$ cat src/rtl/fft_bitrev_buffer.sv
// Bit-reversal reorder buffer that sits in front of the radix-2 DIT butterflies.
// It collects one natural-order frame and stores each sample at its bit-reversed
// address. It then replays the frame in address order, so position j carries x[bitrev(j)].
module fft_bitrev_buffer #(
    parameter int N      = 8,
    parameter int DATA_W = 16
) (
    input  logic                 clk,
    input  logic                 rst,
    input  logic                 in_valid,
    output logic                 in_ready,
    input  logic [DATA_W-1:0]    in_re,
    input  logic [DATA_W-1:0]    in_im,
    input  logic                 in_last,
    output logic                 out_valid,
    input  logic                 out_ready,
    output logic [DATA_W-1:0]    out_re,
    output logic [DATA_W-1:0]    out_im,
    output logic [$clog2(N)-1:0] out_idx,
    output logic                 out_last,
    output logic                 err_frame
);
    localparam int unsigned LOG2N = $clog2(N);
    localparam logic [LOG2N-1:0] LAST_IDX = LOG2N'(N - 1);

    typedef enum logic {
        FILL,
        DRAIN
    } state_t;

    state_t state, state_nxt;

    logic [LOG2N-1:0]    wr_cnt;
    logic [LOG2N-1:0]    rd_cnt;
    logic [2*DATA_W-1:0] mem [N];

    logic in_xfer, out_xfer, wr_at_end, rd_at_end;

    function automatic logic [LOG2N-1:0] bitrev(input logic [LOG2N-1:0] k);
        logic [LOG2N-1:0] r;
        r = '0;
        for (int unsigned i = 0; i < LOG2N; i++) begin
            r[i] = k[LOG2N-1-i];
        end
        return r;
    endfunction

    assign in_xfer   = in_valid && in_ready;
    assign out_xfer  = out_valid && out_ready;
    assign wr_at_end = (wr_cnt == LAST_IDX);
    assign rd_at_end = (rd_cnt == LAST_IDX);

    // State register
    always_ff @(posedge clk) begin
        if (rst) begin
            state <= FILL;
        end else begin
            state <= state_nxt;
        end
    end

    // Next-state: a full frame moves to DRAIN, and the last accepted output returns to FILL
    always_comb begin
        state_nxt = state;
        case (state)
            FILL:  if (in_xfer && wr_at_end)   state_nxt = DRAIN;
            DRAIN: if (out_xfer && rd_at_end)  state_nxt = FILL;
            default: state_nxt = FILL;
        endcase
    end

    // Outputs: the read side is a direct view of mem[rd_cnt] while draining, so it holds while stalled
    always_comb begin
        in_ready  = 1'b0;
        out_valid = 1'b0;
        out_re    = '0;
        out_im    = '0;
        out_last  = 1'b0;
        out_idx   = rd_cnt;
        case (state)
            FILL:  in_ready = 1'b1;
            DRAIN: begin
                out_valid        = 1'b1;
                {out_re, out_im} = mem[rd_cnt];
                out_last         = rd_at_end;
            end
            default: ;
        endcase
    end

    // Pointers and framing-error pulse; a short frame rewinds the write pointer and drops its data
    always_ff @(posedge clk) begin
        if (rst) begin
            wr_cnt    <= '0;
            rd_cnt    <= '0;
            err_frame <= 1'b0;
        end else begin
            err_frame <= 1'b0;
            if (in_xfer) begin
                if (wr_at_end) begin
                    wr_cnt    <= '0;
                    err_frame <= !in_last;
                end else if (in_last) begin
                    wr_cnt    <= '0;
                    err_frame <= 1'b1;
                end else begin
                    wr_cnt <= wr_cnt + LOG2N'(1);
                end
            end
            if (out_xfer) begin
                rd_cnt <= rd_cnt + LOG2N'(1);
            end
        end
    end

    // Sample storage at the bit-reversed address (contents intentionally not reset)
    always_ff @(posedge clk) begin
        if (in_xfer && !rst) begin
            mem[bitrev(wr_cnt)] <= {in_re, in_im};
        end
    end

endmodule

$ cat config.mk
export PLATFORM = asap7
export DESIGN_NAME = fft_bitrev_buffer
export DESIGN_NICKNAME = d
export VERILOG_FILES = /design/src/rtl/fft_bitrev_buffer.sv
export SDC_FILE = /design/constraint.sdc
export NUM_CORES = 1
export LEC_CHECK = 0
export BUFFER_PORTS_ARGS = -buffer_cell BUFx3_ASAP7_75t_R
export CORE_ASPECT_RATIO = 0.5
export CORE_MARGIN = 1.5
export CORE_UTILIZATION = 30
export CORNER = TC
export CTS_CLUSTER_DIAMETER = 5
export DETAILED_ROUTE_END_ITERATION = 10
export GPL_TIMING_DRIVEN = 0
export SLEW_MARGIN = 40
export SYNTH_ARGS = -nofsm -noshare
export SYNTH_HDL_FRONTEND = slang
export SYNTH_SLANG_ARGS = --single-unit
$ cat constraint.sdc
# times in ps, capacitances in fF
create_clock -name clk -period 580 [get_ports clk]
set_input_delay 0 -clock clk [delete_from_list [all_inputs] [get_ports clk]]
set_output_delay 0 -clock clk [all_outputs]
set_load 1 [all_outputs]
$ cat asap7_excerpts/config.mk
# From asap7/config.mk (excerpt)
# A value set with ?= is a default, which the design's own settings replace.
export DONT_USE_CELLS          = *x1p*_ASAP7* *xp*_ASAP7*
export DONT_USE_CELLS          += SDF* ICG*
export MIN_ROUTING_LAYER       ?= M2
export MIN_CLK_ROUTING_LAYER   ?= M4
export MAX_ROUTING_LAYER       ?= M7
$ cat asap7_excerpts/tech.lef
# From asap7/lef/asap7_tech_1x_201209.lef (excerpt)
LAYER M1
  TYPE ROUTING ;
  DIRECTION VERTICAL ;
  PITCH 0.036 ;
  WIDTH 0.018 ;
END M1
LAYER M2
  TYPE ROUTING ;
  DIRECTION HORIZONTAL ;
  WIDTH 0.018 ;
  PITCH 0.045 0.036 ;
END M2
LAYER M3
  TYPE ROUTING ;
  DIRECTION VERTICAL ;
  PITCH 0.036 ;
  WIDTH 0.018 ;
END M3
LAYER M4
  TYPE ROUTING ;
  DIRECTION HORIZONTAL ;
  PITCH 0.048 ;
  WIDTH 0.024 ;
END M4
LAYER M5
  TYPE ROUTING ;
  DIRECTION VERTICAL ;
  PITCH 0.048 ;
  WIDTH 0.024 ;
END M5
LAYER M6
  TYPE ROUTING ;
  DIRECTION HORIZONTAL ;
  PITCH 0.064 ;
  WIDTH 0.032 ;
END M6
LAYER M7
  TYPE ROUTING ;
  DIRECTION VERTICAL ;
  PITCH 0.064 ;
  WIDTH 0.032 ;
  TYPE ROUTING ;
  DIRECTION VERTICAL ;
END M7
# From asap7/lef/asap7sc7p5t_28_R_1x_220121a.lef (excerpt)
SITE asap7sc7p5t
  CLASS CORE ;
  SIZE 0.054 BY 0.270 ;
END asap7sc7p5t
$ cat asap7_excerpts/setRC.tcl
# From asap7/setRC.tcl (excerpt)
# Resistance in kohm and capacitance in fF, per um of wire. Final timing uses extracted values instead.
set_layer_rc -layer M2 -resistance 4.62311E-02 -capacitance 1.84542E-01
set_layer_rc -layer M3 -resistance 3.63251E-02 -capacitance 1.53955E-01
set_layer_rc -layer M4 -resistance 2.03083E-02 -capacitance 1.89434E-01
set_layer_rc -layer M5 -resistance 1.93005E-02 -capacitance 1.71593E-01
set_layer_rc -layer M6 -resistance 1.18619E-02 -capacitance 1.76146E-01
set_layer_rc -layer M7 -resistance 1.25311E-02 -capacitance 1.47030E-01
set_wire_rc -signal -resistance 3.23151E-02 -capacitance 1.73323E-01
set_wire_rc -clock -resistance 5.13971E-02 -capacitance 1.44549E-01
$ cat asap7_excerpts/cells.lib
/* Parts of the Liberty data used for synthesis and timing (excerpt, values as in the source). It
   holds, for a selection of cell families, the type with the most instances after synthesis of the
   first run. It also covers part of the worst setup path after layout of the first run. Delay
   tables are given for some arcs of that path, cut to the rows and columns near its slews and
   loads. Of an arc's conditions, only those that set its delay on the path are kept. The other
   tables are samples, cut to their first index points. All files have the units and conditions of
   the first. Other cells, attributes and tables are omitted. */
/* asap7/lib/NLDM/asap7sc7p5t_AO_RVT_TT_nldm_211120.lib.gz */
library (asap7sc7p5t_AO_RVT_TT_nldm_211120) {
  delay_model : table_lookup;
  capacitive_load_unit (1,ff);
  leakage_power_unit : "1pW";
  time_unit : "1ps";
  voltage_unit : "1V";
  nom_temperature : 25;
  nom_voltage : 0.7;
  operating_conditions (PVT_0P7V_25C) {
    process : 1;
    temperature : 25;
    voltage : 0.7;
  }
  lu_table_template (delay_template_7x7_x1) {
    variable_1 : input_net_transition;
    variable_2 : total_output_net_capacitance;
  }
  cell (AO21x1_ASAP7_75t_R) {
    area : 0.08748;
    leakage_power () {
      value : 121.333;
    }
    pin (Y) {
      direction : output;
      function : "(A1 * A2) + (B)";
    }
    pin (A1) {
      direction : input;
      capacitance : 0.556025;
    }
    pin (A2) {
      direction : input;
      capacitance : 0.57002;
    }
    pin (B) {
      direction : input;
      capacitance : 0.570737;
    }
  }
  cell (AO221x1_ASAP7_75t_R) {
    area : 0.1458;
    pin (Y) {
      direction : output;
      function : "(A1 * A2) + (B1 * B2) + (C)";
      timing () {
        related_pin : "B2";
        timing_sense : positive_unate;
        timing_type : combinational;
        when : "(A1 * !A2 * B1 * !C)";
        cell_fall (delay_template_7x7_x1) {
          index_1 ("10, 20, 40");
          index_2 ("0.72, 1.44, 2.88, 5.76");
          values ( \
            "28.7274, 32.323, 38.2752, 48.5892", \
            "31.5795, 35.1808, 41.1322, 51.4441", \
            "37.4511, 41.0643, 47.0071, 57.3157" \
          );
        }
      }
    }
    pin (A1) {
      direction : input;
      capacitance : 0.47191;
    }
    pin (A2) {
      direction : input;
      capacitance : 0.437606;
    }
    pin (B1) {
      direction : input;
      capacitance : 0.517836;
    }
    pin (B2) {
      direction : input;
      capacitance : 0.484954;
    }
    pin (C) {
      direction : input;
      capacitance : 0.481658;
    }
  }
  cell (AOI21x1_ASAP7_75t_R) {
    area : 0.11664;
    pin (Y) {
      direction : output;
      function : "(!A1 * !B) + (!A2 * !B)";
      timing () {
        related_pin : "B";
        timing_sense : negative_unate;
        timing_type : combinational;
        when : "(A1 * !A2)";
        cell_rise (delay_template_7x7_x1) {
          index_1 ("20, 40");
          index_2 ("0.36, 0.72, 1.44");
          values ( \
            "13.0771, 14.8806, 17.9231", \
            "16.8376, 19.17, 23.2923" \
          );
        }
      }
    }
    pin (A1) {
      direction : input;
      capacitance : 1.11252;
    }
    pin (A2) {
      direction : input;
      capacitance : 0.963289;
    }
    pin (B) {
      direction : input;
      capacitance : 1.13437;
    }
  }
}
/* asap7/lib/NLDM/asap7sc7p5t_INVBUF_RVT_TT_nldm_220122.lib.gz */
library (asap7sc7p5t_INVBUF_RVT_TT_nldm_211120) {
  lu_table_template (delay_template_7x7_x1) {
    variable_1 : input_net_transition;
    variable_2 : total_output_net_capacitance;
  }
  cell (BUFx2_ASAP7_75t_R) {
    area : 0.0729;
    pin (Y) {
      direction : output;
      function : "A";
      timing () {
        related_pin : "A";
        timing_sense : positive_unate;
        timing_type : combinational;
        cell_fall (delay_template_7x7_x1) {
          index_1 ("20, 40, 80, 160");
          index_2 ("5.76, 11.52");
          values ( \
            "32.0155, 41.7962", \
            "38.7057, 48.4234", \
            "48.1008, 57.9234", \
            "61.1634, 71.2342" \
          );
        }
      }
    }
    pin (A) {
      direction : input;
      capacitance : 0.534279;
    }
  }
  cell (INVx1_ASAP7_75t_R) {
    area : 0.04374;
    leakage_power () {
      value : 51.1588;
    }
    pin (Y) {
      direction : output;
      function : "!A";
      timing () {
        related_pin : "A";
        timing_sense : negative_unate;
        timing_type : combinational;
        cell_rise (delay_template_7x7_x1) {
          index_1 ("40, 80, 160");
          index_2 ("2.88, 5.76");
          values ( \
            "28.2361, 39.9619", \
            "38.7407, 54.3196", \
            "53.061, 74.7708" \
          );
        }
      }
    }
    pin (A) {
      direction : input;
      capacitance : 0.619928;
    }
  }
}
/* asap7/lib/NLDM/asap7sc7p5t_OA_RVT_TT_nldm_211120.lib.gz */
library (asap7sc7p5t_OA_RVT_TT_nldm_211120) {
  cell (OA211x2_ASAP7_75t_R) {
    area : 0.11664;
    leakage_power () {
      value : 158.446;
    }
    pin (Y) {
      direction : output;
      function : "(A1 * B * C) + (A2 * B * C)";
    }
    pin (A1) {
      direction : input;
      capacitance : 0.488092;
    }
    pin (A2) {
      direction : input;
      capacitance : 0.516908;
    }
    pin (B) {
      direction : input;
      capacitance : 0.393812;
    }
    pin (C) {
      direction : input;
      capacitance : 0.404454;
    }
  }
}
/* asap7/lib/NLDM/asap7sc7p5t_SEQ_RVT_TT_nldm_220123.lib */
library (asap7sc7p5t_SEQ_RVT_TT_nldm_220123) {
  lu_table_template (delay_template_7x7) {
    variable_1 : input_net_transition;
    variable_2 : total_output_net_capacitance;
  }
  power_lut_template (passive_power_template_7x1) {
    variable_1 : input_transition_time;
  }
  cell (DFFHQNx1_ASAP7_75t_R) {
    area : 0.2916;
    leakage_power () {
      value : 229.737;
    }
    pin (QN) {
      direction : output;
      function : "IQN";
      timing () {
        related_pin : "CLK";
        timing_sense : non_unate;
        timing_type : rising_edge;
        cell_fall (delay_template_7x7) {
          index_1 ("5, 10, 20, 40");
          index_2 ("5.76, 11.52");
          values ( \
            "71.3712, 92.0028", \
            "73.1098, 93.7363", \
            "76.3841, 97.0178", \
            "82.014, 102.663" \
          );
        }
      }
    }
    pin (CLK) {
      direction : input;
      capacitance : 0.474736;
      internal_power () {
        when : "(!D * !QN)";
        fall_power (passive_power_template_7x1) {
          index_1 ("5, 10, 20");
          values ( \
            "0.573837, 0.570405, 0.564506" \
          );
        }
      }
    }
    pin (D) {
      direction : input;
      capacitance : 0.558822;
    }
    ff (IQN,IQNN) {
      clocked_on : "CLK";
      next_state : "!D";
    }
  }
}
/* asap7/lib/NLDM/asap7sc7p5t_SIMPLE_RVT_TT_nldm_211120.lib.gz */
library (asap7sc7p5t_SIMPLE_RVT_TT_nldm_211120) {
  lu_table_template (delay_template_7x7_x1) {
    variable_1 : input_net_transition;
    variable_2 : total_output_net_capacitance;
  }
  power_lut_template (power_template_7x7_x1) {
    variable_1 : input_transition_time;
    variable_2 : total_output_net_capacitance;
  }
  cell (NOR2x1_ASAP7_75t_R) {
    area : 0.08748;
    leakage_power () {
      value : 82.0628;
    }
    pin (Y) {
      direction : output;
      function : "(!A * !B)";
      timing () {
        related_pin : "B";
        timing_sense : negative_unate;
        timing_type : combinational;
        cell_fall (delay_template_7x7_x1) {
          index_1 ("40, 80, 160");
          index_2 ("1.44, 2.88, 5.76");
          values ( \
            "19.5744, 26.2043, 36.3938", \
            "25.9605, 35.1044, 48.7026", \
            "34.8514, 47.2917, 66.0905" \
          );
        }
      }
      internal_power () {
        related_pin : "B";
        rise_power (power_template_7x7_x1) {
          index_1 ("5, 10");
          index_2 ("0.72, 1.44, 2.88");
          values ( \
            "0.228081, 0.232551, 0.235763", \
            "0.22085, 0.227728, 0.229636" \
          );
        }
      }
    }
    pin (A) {
      direction : input;
      capacitance : 1.00136;
    }
    pin (B) {
      direction : input;
      capacitance : 1.01718;
    }
  }
}
======== Word-level counts from Yosys, hierarchy flattened ========
Memories as Yosys holds them, arrays and structs flattened. A register that Yosys moved wholly into a read port is not among the register bits.
Cells that the tools add are included.
W data, S select, Z words.
storage, ports and cells
  bits in registers ....................... 8
  logic and storage cells ................. 35
  output and inout bits ................... 39
  memories kept ........................... 1
  bits in writable memories ............... 256
memories
  memory  depth  bits a word  rd ports  clocked after memory_dff  wr ports  line  text
  mem     8      32           1         1                         1         35    logic [2*DATA_W-1:0] mem [N];
cells by class
  add/subtract/negate cells ............... 2
  muxes and demuxes ....................... 16
  equal/unequal tests ..................... 2
  reductions and logical operators ........ 8
  bitwise operators ....................... 2
operators by type and width
  operator               count
  $mux W16               2
  $mux W3                4
  $mux W1                9
  $add A3 B1 Y3 const B  2
  $eq A3 B3 Y1 const B   2
  $logic_and A1 B1 Y1    5
  $logic_not A1 Y1       2
  $not A1 Y1             2
  $pmux W1 S2            1
  $reduce_or A2 Y1       1

======== Depth between registers and ports, before layout ========
Gate-level depths: netlist of the first run.
  word-level depth ........................ 5
  depth in mapped cells ................... 7

======== Worst setup path before layout of the first run ========
OpenSTA, ideal clock, no wires.
  path type ............................... register to register
  start ................................... register state
  end ..................................... memory mem[2][1] in the netlist's numbering
  setup time .............................. 19.8 ps
  stages on the path, launching flop included .. 7
  arrival time ............................ 214.7 ps
  period minus slack after synthesis ...... 234.5 ps
  path slack .............................. 345.5 ps
  cells stage by stage .................... DFFHQNx1 > BUFx6f > AND2x4 > AND5x2 > BUFx12f > BUFx3 > AO21x1
on the way
  cells in the longest elaborated chain, start to end .. 5
RTL lines
  what                           line  text
  from (decl)                    31    state_t state, state_nxt;
  from (signal assigned)         58    state <= state_nxt;
  $mux W1                        80    case (state)
  $logic_and A1 B1 Y1            48    assign in_xfer = in_valid && in_ready;
  $logic_and A1 B1 Y1            118   if (in_xfer && !rst) begin
  $mux W1                        118
  $mux W1 (implied by the code)  119   mem[bitrev(wr_cnt)] <= {in_re, in_im};
  to (decl)                      35
Every way passes these cells.

======== Use of the excerpt's cells after synthesis of the first run ========
instances and area
  cell                           count  area of all instances (um^2)
  DFFHQNx1                       267    77.857
  NOR2x1                         196    17.146
  AO21x1                         178    15.571
  INVx1                          109    4.768
  OA211x2                        68     7.932
  AOI21x1                        64     7.465
  BUFx2                          59     4.301
  AO221x1                        32     4.666
  types not in the excerpt (21)  426    45.285
  total                          1,399  184.991

======== Slew, load and delay along the final worst setup path of the first run ========
With extracted wires. A load is pins plus wire; the timer also models wire resistance, so a delay can differ from the table's value at that load.
start of the path
  path type ............................... register to output
  clock arrival at the launching flip-flop .. 89.3 ps
arcs
  cell      pins       edge in and out  wire delay to the input (ps)  slew at the input (ps)  load (fF)  arc delay (ps)  arrival at the output (ps)
  DFFHQNx1  CLK -> QN  rise -> fall     0.0                           12.1                    7.90       79.7            169.1
  INVx1     A -> Y     fall -> rise     4.3                           72.7                    5.71       51.0            224.4
  NOR2x1    B -> Y     rise -> fall     1.1                           64.9                    3.97       36.2            261.7
  BUFx2     A -> Y     fall -> fall     0.1                           42.6                    8.38       42.4            304.2
  AO221x1   B2 -> Y    fall -> fall     3.4                           37.1                    1.80       41.6            349.2
  AOI21x1   B -> Y     fall -> rise     0.4                           20.4                    1.24       17.1            366.7
  BUFx3     A -> Y     rise -> rise     0.2                           23.8                    1.20       21.0            387.9
at the end point
  arrival time ............................ 388.0 ps
  required time ........................... 580.0 ps
  path slack .............................. 192.0 ps

==> flow_summary.ini, run 1 <==
[outcome]
status = completed

[timing]
setup_viol = 0
drv_slew = 0
rsz0062_at_grt = false
fin_worst_skew_ps = 7.757
max_slew_margin_pct = 73.64
fmax_mhz = 2577
whs_ps = 5.854
tightest_slew_ps = 84.35
layout_min_cycle_time_ps = 388.0
fin_crit_sh_pct = 66.90
tns_ps = 0
hold_viol = 0

[job]
cap_violations = 0

[synthesis]
synth_area_um2 = 185.0
ys_seq_area_share_pct = 42.09
async_flop_share_pct = 0
yosysUniqueCellTypes = 29
ys_top_cells_by_count = DFFHQNx1, NOR2x1, AO21x1, AO21x2, INVx1
synth_largest_area_cell = DFFHQNx1
synthTopCellsByArea = DFFHQNx1, NOR2x1, AO21x1
ys_ff_latch = 267
synth_top_area_share_pct = 42.09
synthFlopType = DFFHQNx1
synth_cells = 1399
synth_fp_nets = 1436
synth_area_per_cell_um2 = 0.1322
ys_warn_count = 1
synth.most_common_cell = DFFHQNx1

[global_route]
grt_overflow = 0
grt_max_degree = 13
grt_pass1_vias = 12530
grt_usage_pct = 7.056
grt_pass1_wl_mm = 6.968

[cells_and_area]
diodes = 0
fin_nets = 1726
area_delta_synth_final_pct = 20.97
layout-drive-gt1-share_pct = 42.23

[pwr]
comb_power_share_pct = 16.0
p_int_mw = 1.337
peakVddDrop_mv = 1.841
swShare_pct = 23.16
clock_power_share_pct = 43.0
p_leak_nw = 229.9
p_sw_uw = 403.1
powerDensity_nw_per_um2 = 7779
p_seq_share_pct = 41.0

[critical_path]
critical-path-max-stage-delay_ps = 80
slowest_stage = DFFHQNx1
arrival_ps = 388
path_max_fanout = 10
rrSetupSlack_ps = 300
worstPathCellList = INVx1 > NOR2x1 > BUFx2 > AO221x1 > AOI21x1 > BUFx3
start_kind = register
crit_type = register to output pin
crit_required_ps = 580
critPathCaptureType = output pin

[clock_tree]
post-cts-setup-buffers = 0
cts_resized = 0
cts_sinks = 267
cts_tree = done
hold_buffers = 179
cts_buffers = 34
cts_root_buffer = BUFx8
cts_buffer_depth = 3
htreeDepth = 2
clk_pin_slew_worst_paths_ps = 12
clk_latency_ps = 88

[die]
fp.dieArea_um2 = 783.6
std_cell_rows = 64
die_h_um = 20.56
io_pins = 76
coreArea_um2 = 606.5
initial_core_util_pct = 30.50
die_width_um = 38.12

[drt]
drt_iter0_drc = 295
routedWlPerCell_um = 2.498
antenna_left = 0
via_per_inst = 7.244
route.vias.total = 13570
firstDrtPassIters = 4
drc_errors = 0
routed_wl_mm = 4.679

[hold_path]
holdCritPathClass = input pin to register

[placement]
globalplace.congestion = 0.5687
port_buffers = 75
dpl.hpwl_mm = 3.230
## kinds of logic after synthesis
| group | Yosys count | share of synthesized area, % |
|---|---|---|
| AND/OR/NAND/NOR | 414 | 20.30 |
| XOR/XNOR | 2 | 0.1734 |
| AO/OA/AOI/OAI | 490 | 27.44 |
| buffers and inverters | 226 | 9.994 |
| flip-flops | 267 | 42.09 |
## critical path, delay by kind of cell (launching register included)
kind | cells | cell delay (ps)
compound gates | 2 | 59
buf+inv | 3 | 114
flops | 1 | 80
simple gates | 1 | 36
## flip-flops by register name (all words and copies together) (netlist names), named ones only
signal / cells
mem: 256
err_frame: 1
out_idx: 3
state: 1
wr_cnt: 3
## metrics by stage
step	instance area, um^2	worst slack [ps]	std cells	power (mW)	util, %
2_1_floorplan	185.0	345.5	1399	0.9511	-
3_3_place_gp	196.2	295.7	1635	0.9835	32.36
3_5_place_dp	196.2	295.4	1635	0.9844	32.36
4_1_cts	223.8	197.6	1873	1.745	36.90
5_1_grt	223.8	185.6	1873	1.781	36.90
6_report	223.8	192.0	1873	1.741	36.90
## power by group through the flow
stage / sequential, mW / combinational [mW] / clock (mW)
final: 0.714 / 0.278 / 0.749
after global placement: 0.727 / 0.257 / 0
after floorplan: 0.722 / 0.229 / 0
after CTS: 0.714 / 0.278 / 0.753
after detailed placement: 0.726 / 0.258 / 0
after global routing: 0.717 / 0.291 / 0.773
## routing by layer
metal	part of all wire [%]	vias up	global-route usage, %	wire length [um]
M3	49	618	14.60	2290
M2	42	7527	16.76	1971
M6	0	0	0	0
M4	6.0	130	1.186	281
M7	0	-	0	0
M5	2.9	0	1.537	136
M1	-	5293	-	-
## cells in the final DEF (no fill, tap or decap), drive strengths merged, types with 5 or more instances in the layout
| master | n |
|---|---|
| AND4 | 5 |
| NOR2 | 197 |
| AOI21 | 64 |
| OA211 | 68 |
| AO21 | 321 |
| AND2 | 68 |
| DFFHQN | 267 |
| AO221 | 32 |
| AND3 | 66 |
| BUF | 423 |
| NAND2 | 68 |
| INV | 115 |
## final cells by class
| cell class | instances | area, um^2 |
|---|---|---|
| Timing Repair Buffer | 254 | 19.61 |
| Clock inverter | 6 | 0.9769 |
| Tap cell | 161 | 4.695 |
| Buffer | 116 | 13.63 |
| Inverter | 110 | 4.855 |
| Multi-Input combinational cell | 906 | 88.65 |
| Sequential cell | 267 | 77.86 |
| Clock buffer | 53 | 13.52 |
| Fill cell | 2882 | 382.7 |
## path summary, 6_finish.rpt
path / end / cells after the start / start
max: out_im[7] / 6 / register
min: out_idx[1] / 7 / out_ready
max reg2reg: mem[5][5] / 7 / wr_cnt[2]
min reg2reg: mem[1][16] / 2 / mem[1][16]
Power figures use the tool's default switching activity.
==> run 2, diff against run 1 <==
--- a/config.mk
+++ b/config.mk
@@ -5,6 +5,7 @@
 export SDC_FILE = /design/constraint.sdc
 export NUM_CORES = 1
 export LEC_CHECK = 0
+export ABC_AREA = 1
 export BUFFER_PORTS_ARGS = -buffer_cell BUFx3_ASAP7_75t_R
 export CORE_ASPECT_RATIO = 0.5
 export CORE_MARGIN = 1.5
==> constraint.sdc (replaced) <==
# times in ps, capacitances in fF
create_clock -name clk -period 378 [get_ports clk]
set_input_delay 0 -clock clk [delete_from_list [all_inputs] [get_ports clk]]
set_output_delay 0 -clock clk [all_outputs]
set_load 1 [all_outputs]
==> run 2 against run 1 <==
Clock power up 76%; routed wire length is 35% higher; synthesized cell count grew 28%; critical path depth is 2 higher; critical path type unchanged; largest cell class unchanged.
==> flow_summary.ini, run 2 <==
[outcome]
status = completed

[synthesis]
synth_cells = 1789
synthFlopType = DFFHQNx1
ys_top_cells_by_count = NAND2x1, AO21x1, DFFHQNx1, NAND3x1, OAI21x1
synth.most_common_cell = NAND2x1
synth_top_area_share_pct = 33.75
synth_fp_nets = 1826
synthTopCellsByArea = DFFHQNx1, NAND3x1, NAND2x1
synth_area_per_cell_um2 = 0.1290
ys_seq_area_share_pct = 33.75
synth_area_um2 = 230.7
async_flop_share_pct = 0
synth_largest_area_cell = DFFHQNx1
ys_ff_latch = 267
ys_warn_count = 1
yosysUniqueCellTypes = 21

[timing]
layout_min_cycle_time_ps = 360.9
tightest_slew_ps = 93.12
hold_viol = 0
rsz0062_at_grt = false
drv_slew = 0
max_slew_margin_pct = 70.90
tns_ps = 0
setup_viol = 0
fin_worst_skew_ps = 9.391
fmax_mhz = 2771
fin_crit_sh_pct = 95.48

[pwr]
clock_power_share_pct = 47.4
p_int_mw = 2.053
design_power_total_mw = 2.784
p_seq_share_pct = 37.6
powerDensity_nw_per_um2 = 10350
swShare_pct = 26.26
peakVddDrop_mv = 4.042
comb_power_share_pct = 14.9
p_leak_nw = 255.3
p_sw_uw = 731.1

[die]
fp.dieArea_um2 = 954.5
initial_core_util_pct = 30.27
io_pins = 76
die_h_um = 22.61
std_cell_rows = 72
die_width_um = 42.22
coreArea_um2 = 762.1

[cells_and_area]
layout-drive-gt1-share_pct = 29.51
regMostFlops = mem
largest_reg_flops = 256
layout_commonest_cell = BUFx2
fin_nets = 2069
mostFrequentLayoutCells = BUFx2, NAND2x1, AO21x1
area_delta_synth_final_pct = 16.62
nFillCells = 3647
regArea_um2 = 77.86
multi_input_area_um2 = 134.1
diodes = 0

[global_route]
grt_usage_pct = 7.892
grt_pass1_vias = 15330
grtUsagem3_pct = 16.40
grt-busiest-layer = M2
use_m2_pct = 18.41
grt_overflow = 0
grt_pass1_wl_mm = 9.207
grt_max_degree = 13
m4_usage_pct = 1.640

[clock_tree]
cts_root_buffer = BUFx8
post-cts-setup-buffers = 0
clk_latency_ps = 94
cts_buffer_depth = 3
cts_tree = done
htreeDepth = 2
cts_sinks = 267
cts_buffers = 40
clk_pin_slew_worst_paths_ps = 12

[drt]
via_per_inst = 7.432
routed_wl_mm = 6.331
antenna_left = 0
drt_iter0_drc = 277
routedWlPerCell_um = 2.820
drc_errors = 0
firstDrtPassIters = 6
route.vias.total = 16680

[critical_path]
crit_required_ps = 378
r2r_end = mem[7][10]
start_kind = register
arrival_ps = 361
path_max_fanout = 10
rrSetupSlack_ps = 47
crit_type = register to output pin
crit_end = out_re[5]
critPathCaptureType = output pin
r2r_start = state
reg2reg_depth = 8

[hold_path]
holdCritPathClass = input pin to register

[placement]
dpl.hpwl_mm = 4.498
port_buffers = 42
globalplace.congestion = 0.5748

[job]
cap_violations = 0
run 2: changes by cell type after synthesis, moves of 90 or more:
cell,change
AO21x1,+111
AO21x2,-143
NOR2x1,-90
NAND2x1,+224
NAND3x1,+224
OAI21x1,+160
run 2: cell type report:
type	instances	share of cell area (%)
multi-input cells	1252	49.83
flip-flops and latches	267	28.94
plain buffers	191	5.712
repair buffers	201	5.674
clock buffers	57	5.636
well taps	181	1.962
inverters	79	1.301
clock inverters	17	0.9484
run 2: worst min-delay path by stage:
stage,start,endpoint,cells after the start,slack [ps]
floorplan,in_last,err_frame,2,9
finish,in_im[0],mem[0][0],6,7
detailed placement,in_last,err_frame,3,29
global placement,in_last,err_frame,3,28
CTS,in_im[12],mem[0][12],6,2
global route,in_im[12],mem[6][12],6,5
run 2: kinds of logic after synthesis:
family	share of synthesized area (%)
simple gates	36.00
compound gates	22.11
buf+inv	8.140
flops	33.75
run 2: what timing repair did:
item                                   CTS  global route
setup endpoints to repair                4            10
endpoints found under the hold margin  267             0
hold buffers                           159             0
resized for setup                        1             5
run 2: routing by layer:
metal	vias to the layer above	routed length (um)
M1	6367	-
M2	9360	2597
M3	800	3071
M4	157	481
M5	0	180
M6	0	0
M7	-	0
run 2: power groups by stage:
stage                     Clock [mW]  Sequential, mW  Combinational [mW]
final                           1.32            1.05               0.415
after global routing            1.36            1.05               0.434
after CTS                       1.32            1.05               0.415
after detailed placement           0            1.07               0.394
after global placement             0            1.07               0.391
after floorplan                    0            1.06               0.354
run 2: stage by stage:
stage / utilization [%] / std cells / instance area (um^2) / hold WS [ps] / setup slack (ps)
floorplan: - / 1789 / 230.7 / 8.802 / 136.3
global placement: 31.45 / 2012 / 239.7 / 28.01 / 88.37
detailed placement: 31.45 / 2012 / 239.7 / 29.01 / 89.76
CTS: 35.29 / 2245 / 269.0 / 1.964 / 3.228
global route: 35.30 / 2245 / 269.0 / 5.168 / 2.996
finish: 35.30 / 2245 / 269.0 / 7.055 / 17.07
run 2: worst max-delay path, cell delays in order (launching register included):
cell and delay [ps]:
DFFHQNx1 57, INVx1 17, BUFx2 36, BUFx2 45, AND2x2 32, OAI21x1 10
NOR2x1 17, NOR2x1 19, BUFx3 22
==> run 3, diff against run 2 <==
--- a/config.mk
+++ b/config.mk
@@ -14,6 +14,7 @@
 export CTS_CLUSTER_DIAMETER = 5
 export DETAILED_ROUTE_END_ITERATION = 10
 export GPL_TIMING_DRIVEN = 0
+export HOLD_SLACK_MARGIN = 10.0
 export SLEW_MARGIN = 40
 export SYNTH_ARGS = -nofsm -noshare
 export SYNTH_HDL_FRONTEND = slang
==> run 3 against run 2 <==
Sequential cell count unchanged; critical path depth unchanged; clock power about the same; register-to-register slack worse by 2 ps; non-clock buffer count up 54; clock skew down 0.074 ps; routed wire length up 0.49%.
==> flow_summary.ini, run 3 (synthesis gave the netlist of run 2 again) <==
[cells_and_area]
diodes = 0
nFillCells = 3680
largest_reg_flops = 256
final_cells = 2299
layout_commonest_cell = BUFx2
area_delta_synth_final_pct = 18.33
fin_nets = 2123
layout-drive-gt1-share_pct = 31.30
mostFrequentLayoutCells = BUFx2, NAND2x1, AO21x1
regMostFlops = mem

[timing]
rsz0062_at_grt = false
hold_viol = 0
tns_ps = 0
fin_crit_sh_pct = 94.51
drv_slew = 0
fin_worst_skew_ps = 9.318
fmax_mhz = 2799
layout_min_cycle_time_ps = 357.3
tightest_slew_ps = 94.25
max_slew_margin_pct = 70.55
setup_viol = 0

[drt]
firstDrtPassIters = 4
antenna_left = 0
routed-wl-m3_mm = 3.101
drt-m2-wl_mm = 2.589
routed_wl_mm = 6.362
drc_errors = 0
wl_m4_um = 493
routedWlPerCell_um = 2.767
via_per_inst = 7.375
route.vias.total = 16960
drt_iter0_drc = 225

[critical_path]
r2r_start = state
crit_type = register to output pin
crit_end = out_re[5]
reg2reg_depth = 8
critPathCaptureType = output pin
arrival_ps = 357
rrSetupSlack_ps = 45
path_max_fanout = 10
r2r_end = mem[7][8]
crit_required_ps = 378
start_kind = register

[die]
die_h_um = 22.61
fp.dieArea_um2 = 954.5
std_cell_rows = 72
io_pins = 76
coreArea_um2 = 762.1
die_width_um = 42.22
initial_core_util_pct = 30.27

[global_route]
grt_usage_pct = 7.939
grt_overflow = 0
grt_pass1_vias = 15610
grt_pass1_wl_mm = 9.291
grt_max_degree = 13

[hold_path]
holdCritPathClass = input pin to register

[placement]
dp.cells = 2012
dpl.hpwl_mm = 4.498
globalplace.congestion = 0.5748
port_buffers = 42

[pwr]
powerDensity_nw_per_um2 = 10220
p_leak_nw = 260.6
peakVddDrop_mv = 4.027

[clock_tree]
htreeDepth = 2
cts_tree = done
cts_root_buffer = BUFx8
cts_sinks = 267
cts_buffer_depth = 3
clk_pin_slew_worst_paths_ps = 12
clk_latency_ps = 94
cts_buffers = 40

[outcome]
status = completed

[job]
cap_violations = 0
run 3: changes by cell type in the layout (fill, tap and decap cells not counted), sizes merged:
cell	previous run	this run
BUF	449	503
run 3: what timing repair did:
item	4_1_cts	5_1_grt
endpoints found under the hold margin	267	0
endpoints found under the setup margin	4	10
setup buffers	0	0
hold buffers	213	0
gates resized for setup	1	5
pin swaps	0	0
run 3: stage by stage:
stage               util, %  cell area, um^2  power [mW]  setup WS [ps]  hold slack, ps
floorplan                 -            230.7       1.415          136.3           8.802
global placement      31.45            239.7       1.459          88.37           28.01
detailed placement    31.45            239.7       1.462          89.76           29.01
CTS                   35.81            272.9       2.792          3.228           10.02
global route          35.82            273.0       2.855          3.145           11.41
finish                35.82            273.0       2.790          20.75           13.12
run 3: final cells by class:
type                       instances  area [um^2]  share of cell area [%]
multi-input combinational       1252        134.1                   49.11
sequential                       267        77.86                   28.52
timing repair buffer             255        19.20                   7.034
buffer                           191        15.37                   5.629
clock buffer                      57        15.16                   5.555
tap                              181        5.278                   1.933
inverter                          79        3.499                   1.282
clock inverter                    17        2.552                  0.9347
run 3: where the power goes:
group / switching (mW) / internal [mW]
registers: 0.0475 / 1.00
logic: 0.222 / 0.198
clock network: 0.462 / 0.859
run 3: critical path, stage by stage, from the launching register on:
cell,delay (ps)
DFFHQNx1,57
INVx1,16
BUFx2,36
BUFx2,45
AND2x2,32
OAI21x1,10
NOR2x1,17
NOR2x1,18
BUFx3,22
run 3: worst min path at each step:
stage,from,end,slack [ps],cells after the start
after floorplan,in_last,err_frame,9,2
after global placement,in_last,err_frame,28,3
after detailed placement,in_last,err_frame,29,3
after CTS,in_re[5],mem[5][21],10,6
after global routing,in_re[14],mem[1][30],11,6
final,in_im[7],mem[0][7],13,6
run 3: metal layers:
metal	track usage, %	vias to the layer above	share of wire, %
M7	0	-	0
M6	0	0	0
M5	1.667	0	2.8
M4	1.648	159	7.7
M3	16.60	781	49
M2	18.43	9541	41
M1	-	6475	-
